`src/rtl/mux4_rr_scheduler.sv`:
```
// mux4_rr_scheduler: 4-channel round-robin arbiter driving a 4:1 data mux.
// A requester keeps the grant for at most MAX_HOLD consecutive cycles while
// others wait. Grant, mux select and the last-grant pointer are all registered.
module mux4_rr_scheduler #(
    parameter int unsigned MAX_HOLD = 4
) (
    input  logic       clk,
    input  logic       rst_n,
    input  logic [3:0] req,
    input  logic [1:0] a,
    input  logic [1:0] b,
    input  logic [1:0] c,
    input  logic [1:0] d,
    output logic [3:0] gnt,
    output logic       s0,
    output logic       s1,
    output logic [1:0] y,
    output logic       y_valid
);

    typedef enum logic {
        ST_IDLE = 1'b0,
        ST_BUSY = 1'b1
    } state_t;

    localparam logic [3:0] HOLD_LAST = 4'(MAX_HOLD - 1);

    state_t     r_state;
    logic [1:0] r_lp;
    logic [3:0] r_hold;

    logic [3:0] w_cur_oh;
    logic [3:0] w_others;
    logic       w_cur_req;
    logic       w_load;
    logic       w_release;
    logic [1:0] w_next_idx;

    // First requester in the order lp+1, lp+2, lp+3, lp (mod 4).
    function automatic logic [1:0] rr_pick(input logic [3:0] mask, input logic [1:0] last);
        logic [1:0] idx;
        logic       found;
        rr_pick = last;
        found   = 1'b0;
        for (int unsigned k = 1; k <= 4; k++) begin
            idx = last + 2'(k);
            if (!found && mask[idx]) begin
                rr_pick = idx;
                found   = 1'b1;
            end
        end
    endfunction

    // Next-grant decision: whether to load a new winner or release to idle.
    // In BUSY the current holder is always r_lp, so no separate index register.
    always_comb begin
        w_cur_oh   = 4'b0001 << r_lp;
        w_others   = req & ~w_cur_oh;
        w_cur_req  = |(req & w_cur_oh);
        w_load     = 1'b0;
        w_release  = 1'b0;
        w_next_idx = rr_pick(req, r_lp);
        if (r_state == ST_IDLE) begin
            w_load = |req;
        end else begin
            if (!w_cur_req || (r_hold == HOLD_LAST)) begin
                w_next_idx = rr_pick(w_others, r_lp);
                w_load     = |w_others;
            end
            w_release = !w_cur_req && !(|w_others);
        end
    end

    // Arbitration FSM with registered grant, select, pointer and hold count.
    always_ff @(posedge clk or negedge rst_n) begin
        if (!rst_n) begin
            r_state <= ST_IDLE;
            gnt     <= '0;
            s0      <= 1'b0;
            s1      <= 1'b0;
            r_hold  <= '0;
            r_lp    <= 2'd3;
        end else if (w_load) begin
            r_state <= ST_BUSY;
            gnt     <= 4'b0001 << w_next_idx;
            s0      <= w_next_idx[1];
            s1      <= w_next_idx[0];
            r_hold  <= '0;
            r_lp    <= w_next_idx;
        end else if (w_release) begin
            r_state <= ST_IDLE;
            gnt     <= '0;
            r_hold  <= '0;
        end else if (r_state == ST_BUSY && r_hold != HOLD_LAST) begin
            r_hold  <= r_hold + 4'd1;
        end
    end

    // Output mux: selected channel data, forced to zero when nothing is granted.
    always_comb begin
        y_valid = |gnt;
        y       = '0;
        if (y_valid) begin
            case ({s0, s1})
                2'b00:   y = a;
                2'b01:   y = b;
                2'b10:   y = c;
                default: y = d;
            endcase
        end
    end

endmodule

```
`config.mk`:
```
export PLATFORM = asap7
export DESIGN_NAME = mux4_rr_scheduler
export DESIGN_NICKNAME = d
export VERILOG_FILES = /design/src/rtl/mux4_rr_scheduler.sv
export SDC_FILE = /design/constraint.sdc
export NUM_CORES = 1
export LEC_CHECK = 0
export ABC_AREA = 1
export BUFFER_PORTS_ARGS = -buffer_cell BUFx2_ASAP7_75t_R
export CAP_MARGIN = 15
export CORE_MARGIN = 1
export CORE_UTILIZATION = 51
export CORNER = TC
export CTS_CLUSTER_SIZE = 12
export DETAILED_ROUTE_END_ITERATION = 8
export HOLD_SLACK_MARGIN = 15.0
export PLACE_DENSITY = 0.77
export SYNTH_ARGS = -nofsm -noshare
export SYNTH_HDL_FRONTEND = slang
export SYNTH_SLANG_ARGS = --single-unit
export TNS_END_PERCENT = 50
```
`constraint.sdc`:
```
# times in ps, capacitances in fF
create_clock -name clk -period 270 [get_ports clk]
set_input_delay 27 -clock clk [delete_from_list [all_inputs] [get_ports clk]]
set_output_delay 27 -clock clk [all_outputs]
set_load 1 [all_outputs]
```
### After elaboration in Yosys (flattened, before gate mapping)

Index checks and enable logic that the tools add are counted.

* bits in registers: 13
* logic and storage cells: 97
* input port bits: 14
* output and inout bits: 9

* eq/ne operators: 4
* order comparisons: 4
* reduce and logical (&&, ||, !) cells: 24
* mux-type cells: 50
* shifts and indexed selects: 2
* add/subtract/negate cells: 4
* bitwise gates (word level): 3

Operators by type and width (number)
* two-way mux 1 bit: 25
* two-way mux 2 bit: 11
* two-way mux 4 bit: 5
* binary-select mux 1 bit (select 2 bit): 8
* OR reduction 4 bit: 4
* less-than comparator 2 x 3 -> 1 bit (second input constant): 4
* AND 4 bit: 2
* logical AND 1 bit: 8
* logical NOT 1 bit: 8
* << shifter 1 x 2 -> 4 bit (first input constant): 2
* one-hot mux 2 bit (3 select lines): 1
* adder 2 bit (second input constant): 2
* adder 4 x 1 -> 4 bit (second input constant): 1
* == test 4 x 2 -> 1 bit (second input constant): 1
* != test 4 x 2 -> 1 bit (second input constant): 1
* inverter 4 bit: 1
* nonzero test 3 bit: 1
* adder 2 x 1 -> 2 bit (second input constant): 1
* == test 2 x 1 -> 1 bit (second input constant): 1
* == test 2 bit (second input constant): 1
* logical NOT 2 bit: 1
* nonzero test 2 bit: 1
* logical OR 1 bit: 1

### Depth between registers and ports, before layout

Gate-level depths: netlist (run 1).

* depth in word-level cells: 25
* depth in mapped cells: 10
* mapped depth without buffers: 9

### Worst setup path after synthesis (run 1)

OpenSTA, ideal clock, no wires.

* path kind: flip-flop to flip-flop
* start: reg r_lp[0]
* end: reg r_hold[2]
* buffers on the path: 1
* data required time: 247.5 ps
* clock period less this slack: 301.7 ps
* setup time: 22.5 ps
* arrival: 279.2 ps
* stages on the path, launching flop included: 8
* path slack: -31.7 ps
* cell sequence: DFFASRHQNx1 > NAND2x1 > AOI21x1 > NOR2x2 > NAND2x2 > OAI21x1 > BUFx6f > AND4x2

* longest elaborated chain between the ends: 9
* elaborated cells between the ends (all ways): 16
* classes of those cells: 1 x shift; 5 x mux; 3 x bitwise; 7 x reduce/logical

Ends and longest elaborated chain
* from (decl): line 29 `logic [1:0] r_lp;`
* from (signal assigned): line 89 `r_lp <= w_next_idx;`
* << shifter 1 x 2 -> 4 bit (*): line 57 `w_cur_oh = 4'b0001 << r_lp;`
* inverter 4 bit: line 58 `w_others = req & ~w_cur_oh;`
* AND 4 bit: line 58
* OR reduction 4 bit: line 68, 70
* logical NOT 1 bit: line 70 `w_release = !w_cur_req && !(|w_others);`
* logical AND 1 bit: line 70
* two-way mux 1 bit: line 63 `if (r_state == ST_IDLE) begin`
* two-way mux 4 bit: line 90 `end else if (w_release) begin`
* two-way mux 4 bit: line 83 `end else if (w_load) begin`
* to (signal assigned): line 95 `r_hold <= r_hold + 4'd1;`
* to (decl): line 30 `logic [3:0] r_hold;`

Mark *: on every way between the ends. The rest lies on a longest branch, timed or not.
A chain may end at the register's enable or synchronous reset.

### Worst setup path in the final report (run 1)

* start: reg r_lp[0]
* end: reg gnt[1]

* longest elaborated chain between the ends: 25
* elaborated cells between the ends (all ways): 69
* classes of those cells: 3 x add/sub; 2 x shift; 42 x mux; 3 x bitwise; 19 x reduce/logical

Ends and longest elaborated chain
* branches (longest 25 deep; another with adder 2 x 1 -> 2 bit)
* to (signal assigned): line 85 `gnt <= 4'b0001 << w_next_idx;`
* to (decl): line 14 `output logic [3:0] gnt,`

Several ways; the timed one is not identified. The select of a mux whose other input is x is not followed.

==> flow_metrics.env, run 1 <==
export IMPL_vias_in_the_first_global_route=1327
export IMPL_num_nets_final=216
export IMPL_number_of_sinks_on_the_clock_net=13
export IMPL_rsz0062_at_grt="true"
export IMPL_worst_reg_to_reg_cells=10
export IMPL_reg2reg_slack_ps=-15
export IMPL_synth_seq_cells=13
export IMPL_rr_endpoint="gnt[1]"
export IMPL_synth_compound_gate_area_share=0.209
export IMPL_coreArea_sq_um=33.1
export IMPL_detail_route_antenna_nets=0
export IMPL_total_congestion_overflow_after_global_routing=0
export IMPL_fin_crit_sh=1.06
export IMPL_gpl_final_weighted_congestion=0.486
export IMPL_clock_tree_from_tritoncts="done"
export IMPL_critical_path_slowest_cell="DFFASRHQNx1"
export IMPL_clock_fmax_mhz=3500
export IMPL_report_final_setup_viol=12
export IMPL_io_pin_count=23
export IMPL_tightest_slew_ps=62.5
export IMPL_reg2reg_launch_point="r_lp[0]"
export IMPL_placement_rows=21
export IMPL_fp_dieW_um=7.89
export IMPL_finalWirelength_um=321
export IMPL_wl_per_cell_um=1.32
export IMPL_critical_path_class="flip-flop to flip-flop"
export IMPL_grt_use_total=0.0731
export IMPL_synth_cell_area_sq_um=17.7
export IMPL_synth_simple_gate_area_share=0.389
export IMPL_synth_avg_cell_area_sq_um=0.125
export IMPL_dieHeight_um=7.89
export IMPL_drc=0
export IMPL_worst_path_largest_cell_delay_ps=68
export IMPL_ys_warnings=1
export IMPL_antenna_cells=0
export IMPL_synth_comb_area_leader="simple AND/OR/NAND/NOR gates"
export IMPL_cts_inserted_buffers=3
export IMPL_final_hold_violation_count=0
export IMPL_hold_slack_ps=15.2
export IMPL_max_slew_margin=0.805
export IMPL_crit_arrival_ps=312
export IMPL_mostFrequentLayoutCell="BUFx2"
export IMPL_final_setup_skew_ps=3.21
export IMPL_violations_in_the_final_reports="negative setup slack"
export IMPL_post_synth_xor_area_fraction=0.0181
export IMPL_placement_io_buffers=22
export IMPL_drt_iter0_drc=1
export IMPL_first_pass_iters=2
export IMPL_synth_adder_area_share=0
export IMPL_fin_ws_ps=-15.4
export IMPL_path_cells="BUFx6f -> INVx6 -> NAND2x2 -> AOI21x1 -> NOR2x2 -> NAND2x2 -> OAI21x1 -> INVx3 -> OAI21x1 -> OAI21x1"
export IMPL_ys_seq_area_frac=0.279
export IMPL_dp_hpwl_um=276
export IMPL_mostFrequentLayoutCells="28 x BUFx2, 20 x NAND2x1, 19 x INVx1"
export IMPL_finalWorstPathRequiredPeriod_ps=285
export IMPL_crit_top_cell="OAI21x1"
export IMPL_cts_max_level=1
export IMPL_area_added_between_synthesis_and_finish_pct=32.6
export IMPL_vias=1316
export IMPL_grt_first_pass_wirelength_um=562
export IMPL_crit_path_end_kind="flip-flop"
export IMPL_drv_max_cap_violation_count=0
export IMPL_clk_pin_slew_ps=25
export IMPL_run_status="finished with violations"
export IMPL_root_buffer="BUFx2"
export IMPL_hold_path_class="primary input to async pin"
export IMPL_synthCells=141
export IMPL_post_placement_setup_slack_ps=-24.4
export IMPL_worstPathRequired_ps=297
export IMPL_clk_latency_ps=42
export IMPL_drive_gt1_frac=0.418
export IMPL_distinct_cells_synth=25
export IMPL_crit_path_max_fanout=8
export IMPL_final_max_slew_viol_count=0
export IMPL_routed_via_density=5.42
export IMPL_ctsLongestPathBuffers=2
export IMPL_initial_utilization=0.535
export IMPL_pin_count_of_the_biggest_net_entering_global_routing=14
export IMPL_full_die_area_sq_um=62.2
export IMPL_critical_path_startpoint_type="flip-flop"
-- synthesized netlist by cell type (all sizes together) --
| cell | instances | share of area |
|---|---|---|
| AO21 | 3 | 0.015 |
| BUF | 3 | 0.031 |
| AND2 | 5 | 0.025 |
| OA21 | 1 | 0.0058 |
| OR2 | 1 | 0.0049 |
| AND3 | 6 | 0.030 |
| XOR2 | 2 | 0.018 |
| DFFASRHQN | 13 | 0.28 |
| NAND3 | 6 | 0.054 |
| TIEHI | 1 | 0.0025 |
| INV | 26 | 0.072 |
| OAI21 | 16 | 0.11 |
| AND4 | 4 | 0.024 |
| NAND2 | 27 | 0.15 |
| AOI21 | 10 | 0.066 |
| NOR3 | 1 | 0.0091 |
| NOR2 | 14 | 0.089 |
| OA22 | 2 | 0.016 |
-- flip-flops by register name (all words and copies together), names as in the netlist --
signal and count:
gnt 4, r_hold 4, r_lp 2, r_state 1, s0 1, s1 1
-- cells by family (layout without fill, tap and decap cells) --
group           Yosys count  after routing
simple gates             64             64
compound gates           32             32
flops                    13             13
xor+xnor                  2              2
other cells               1             13
buf+inv                  29             77
-- how the worst max path moves through the flow --
stage	cells past startpoint	endpoint	slack [ps]	from
finish	10	gnt[1]	-15	r_lp[0]
CTS	11	r_lp[1]	-14	r_lp[0]
global route	10	gnt[3]	-25	r_lp[0]
floorplan	8	r_hold[2]	-30	r_lp[0]
detailed placement	8	r_hold[2]	-24	r_lp[0]
global placement	8	r_hold[2]	-18	r_lp[0]
-- per-stage QoR --
step                cells  TNS (ps)  instance area, sq um  utilization
floorplan             153      -246                  18.2            -
global placement      230      -153                  22.1        0.669
detailed placement    230      -224                  22.1        0.669
CTS                   243      -122                  23.4        0.709
global route          243      -238                  23.5        0.709
finish                243      -128                  23.5        0.709
-- cell type report --
cell class / count / area (sq um)
well taps: 42 / 1.22
multi-input cells: 98 / 11.0
flip-flops and latches: 13 / 4.93
clock buffers: 4 / 0.292
fillers: 178 / 9.61
repair buffers: 47 / 4.11
inverters: 26 / 1.33
tie cells: 13 / 0.569
-- metal layers --
metal | global-route usage | vias to the layer above | wire length [um]
M1 | - | 554 | -
M2 | 0.144 | 703 | 113
M3 | 0.161 | 48 | 172
M4 | 0.0181 | 11 | 22
M5 | 0.0331 | 0 | 13
M6 | 0 | 0 | 0
M7 | 0 | - | 0
-- worst max-delay path, delay by kind of cell, from the launching register on --
kind	cells	cell delay, ps
AO/OA/AOI/OAI	4	85
flip-flops	1	68
buffers and inverters	3	60
AND/OR/NAND/NOR	3	52
-- repair_timing --
item	4_1_cts	5_1_grt
endpoints found under the setup margin	12	13
cloned	1	0
hold endpoints to repair	13	0
gates resized for setup	7	2
hold buffers	2	0
setup buffers	6	0
pin swaps	13	3
Power of run 1 is left out: the tool's default activity adds up to more than one toggle a clock period on the data nets, which glitch-free logic cannot reach.
==> run 2: changes to the inputs <==
CTS_BUF_LIST = BUFx16f_ASAP7_75t_R   (was unset)
SETUP_SLACK_MARGIN = 40.0   (was unset)
==> run 2 against run 1 <==
Effect of this change: the flow still finishes with violations (negative setup slack); sequential share of layout area shrank 0.60 points; first-iteration DRC count grew to 3.0 times the previous value; count of clock-buffer cells in the layout shrank 1; routed wire length grew 2.2%; sequential cell count is the same; cell count is the same; register-to-register slack is essentially flat; clock skew shrank 1.9 ps; critical endpoint unchanged; largest cell class unchanged; die area is the same; non-clock buffer count is the same.
==> flow_metrics.env, run 2 (synthesis results as in run 1) <==
export IMPL_critical_path_startpoint_type="flip-flop"
export IMPL_drv_max_cap_violation_count=0
export IMPL_total_congestion_overflow_after_global_routing=0
export IMPL_placed_cells_incl_taps=230
export IMPL_grt_first_pass_wirelength_um=576
export IMPL_path_cells="BUFx6f -> INVx6 -> NAND2x2 -> AOI21x1 -> NOR2x2 -> NAND2x2 -> OAI21x1 -> INVx3 -> OAI21x1 -> OAI21x1"
export IMPL_pin_count_of_the_biggest_net_entering_global_routing=9
export IMPL_area_added_between_synthesis_and_finish_pct=36.5
export IMPL_initial_utilization=0.535
export IMPL_post_placement_setup_slack_ps=-24.4
export IMPL_final_setup_skew_ps=1.29
export IMPL_dp_hpwl_um=276
export IMPL_crit_path_end_kind="flip-flop"
export IMPL_tightest_slew_ps=52.9
export IMPL_final_max_slew_viol_count=0
export IMPL_clk_pin_slew_ps=9
export IMPL_crit_top_cell="OAI21x1"
export IMPL_dieHeight_um=7.89
export IMPL_io_pin_count=23
export IMPL_routed_via_density=5.40
export IMPL_vias=1311
export IMPL_timing_setup_tns_ps=-99.4
export IMPL_ctsLongestPathBuffers=2
export IMPL_placement_cell_area_sq_um=22.1
export IMPL_critical_path_slowest_cell="DFFASRHQNx1"
export IMPL_vias_in_the_first_global_route=1329
export IMPL_clock_tree_from_tritoncts="done"
export IMPL_finalWirelength_um=328
export IMPL_filler_cell_count=171
export IMPL_rsz0062_at_grt="true"
export IMPL_worst_path_largest_cell_delay_ps=63
export IMPL_clock_fmax_mhz=3520
export IMPL_violations_in_the_final_reports="negative setup slack"
export IMPL_root_buffer="BUFx16f"
export IMPL_finalNonFillerCells=243
export IMPL_full_die_area_sq_um=62.2
export IMPL_drt_iter0_drc=3
export IMPL_placement_rows=21
export IMPL_number_of_sinks_on_the_clock_net=13
export IMPL_cts_inserted_buffers=3
export IMPL_run_status="finished with violations"
export IMPL_finalWorstPathRequiredPeriod_ps=284
export IMPL_drive_gt1_frac=0.403
export IMPL_fin_crit_sh=1.05
export IMPL_crit_path_max_fanout=7
export IMPL_biggestRegsByFlops="gnt x4, r_hold x4, r_lp x2"
export IMPL_worstPathRequired_ps=285
export IMPL_first_pass_iters=2
export IMPL_postLayoutCellArea_sq_um=24.1
export IMPL_hold_path_class="primary input to async pin"
export IMPL_critical_path_class="flip-flop to flip-flop"
export IMPL_fp_dieW_um=7.89
export IMPL_clk_latency_ps=35
export IMPL_mostFrequentLayoutCells="25 x BUFx2, 21 x INVx1, 20 x NAND2x1"
export IMPL_drc=0
export IMPL_fin_ws_ps=-14.3
export IMPL_antenna_cells=0
export IMPL_gpl_final_weighted_congestion=0.486
export IMPL_wl_per_cell_um=1.35
export IMPL_placement_io_buffers=22
export IMPL_final_hold_violation_count=0
export IMPL_reg2reg_slack_ps=-14
export IMPL_coreArea_sq_um=33.1
export IMPL_num_nets_final=216
export IMPL_detail_route_antenna_nets=0
export IMPL_grt_use_total=0.0749
export IMPL_max_slew_margin=0.835
export IMPL_mostFrequentLayoutCell="BUFx2"
export IMPL_cts_max_level=1
export IMPL_report_final_setup_viol=11
export IMPL_crit_arrival_ps=299
[run 2: routing by layer]
metal / wire [um] / part of all wire / track usage
M2: 111 / 0.34 / 0.145
M3: 179 / 0.55 / 0.169
M4: 24 / 0.073 / 0.0201
M5: 12 / 0.037 / 0.0288
M6: 0 / 0 / 0
M7: 0 / 0 / 0
[run 2: stage by stage]
step           hold slack, ps  utilization
6_report                 25.1        0.730
5_1_grt                  26.6        0.730
4_1_cts                  24.9        0.727
3_5_place_dp             35.1        0.669
3_3_place_gp             34.7        0.669
2_1_floorplan           0.332            -
[run 2: cell type report]
cell class | count | area (sq um) | area share
clock buffer | 3 | 0.962 | 0.0399
sequential | 13 | 4.93 | 0.204
timing repair buffer | 47 | 4.16 | 0.172
tap | 42 | 1.22 | 0.0507
multi-input combinational | 98 | 10.9 | 0.454
clock inverter | 1 | 0.0437 | 0.00181
tie | 13 | 0.569 | 0.0236
inverter | 26 | 1.31 | 0.0543
[run 2: final timing paths]
path	start	end	depth (start not counted)
setup / recovery	r_lp[0]	gnt[1]	10
hold / removal	rst_n	r_hold[0]	3
setup reg to reg	r_lp[0]	gnt[1]	10
hold reg to reg	s1	s1	1
max in group asynchronous	rst_n	gnt[0]	4
min in group clk	req[3]	r_state	7
[run 2: worst max-delay path, delay by kind of cell (launching register included)]
family / cells / cell delay [ps]
DFF: 1 / 63
and+or+nand+nor: 3 / 52
AOI/OAI and AO/OA: 4 / 84
buffers and inverters: 3 / 59
[run 2: repair_timing]
item,4_1_cts,5_1_grt
endpoints found under the hold margin,13,0
gates resized for setup,6,1
gates cloned,1,0
hold buffers,3,0
pin swaps,7,2
endpoints found under the setup margin,14,15
setup buffers,4,1
Power of run 2 is left out for the same reason.
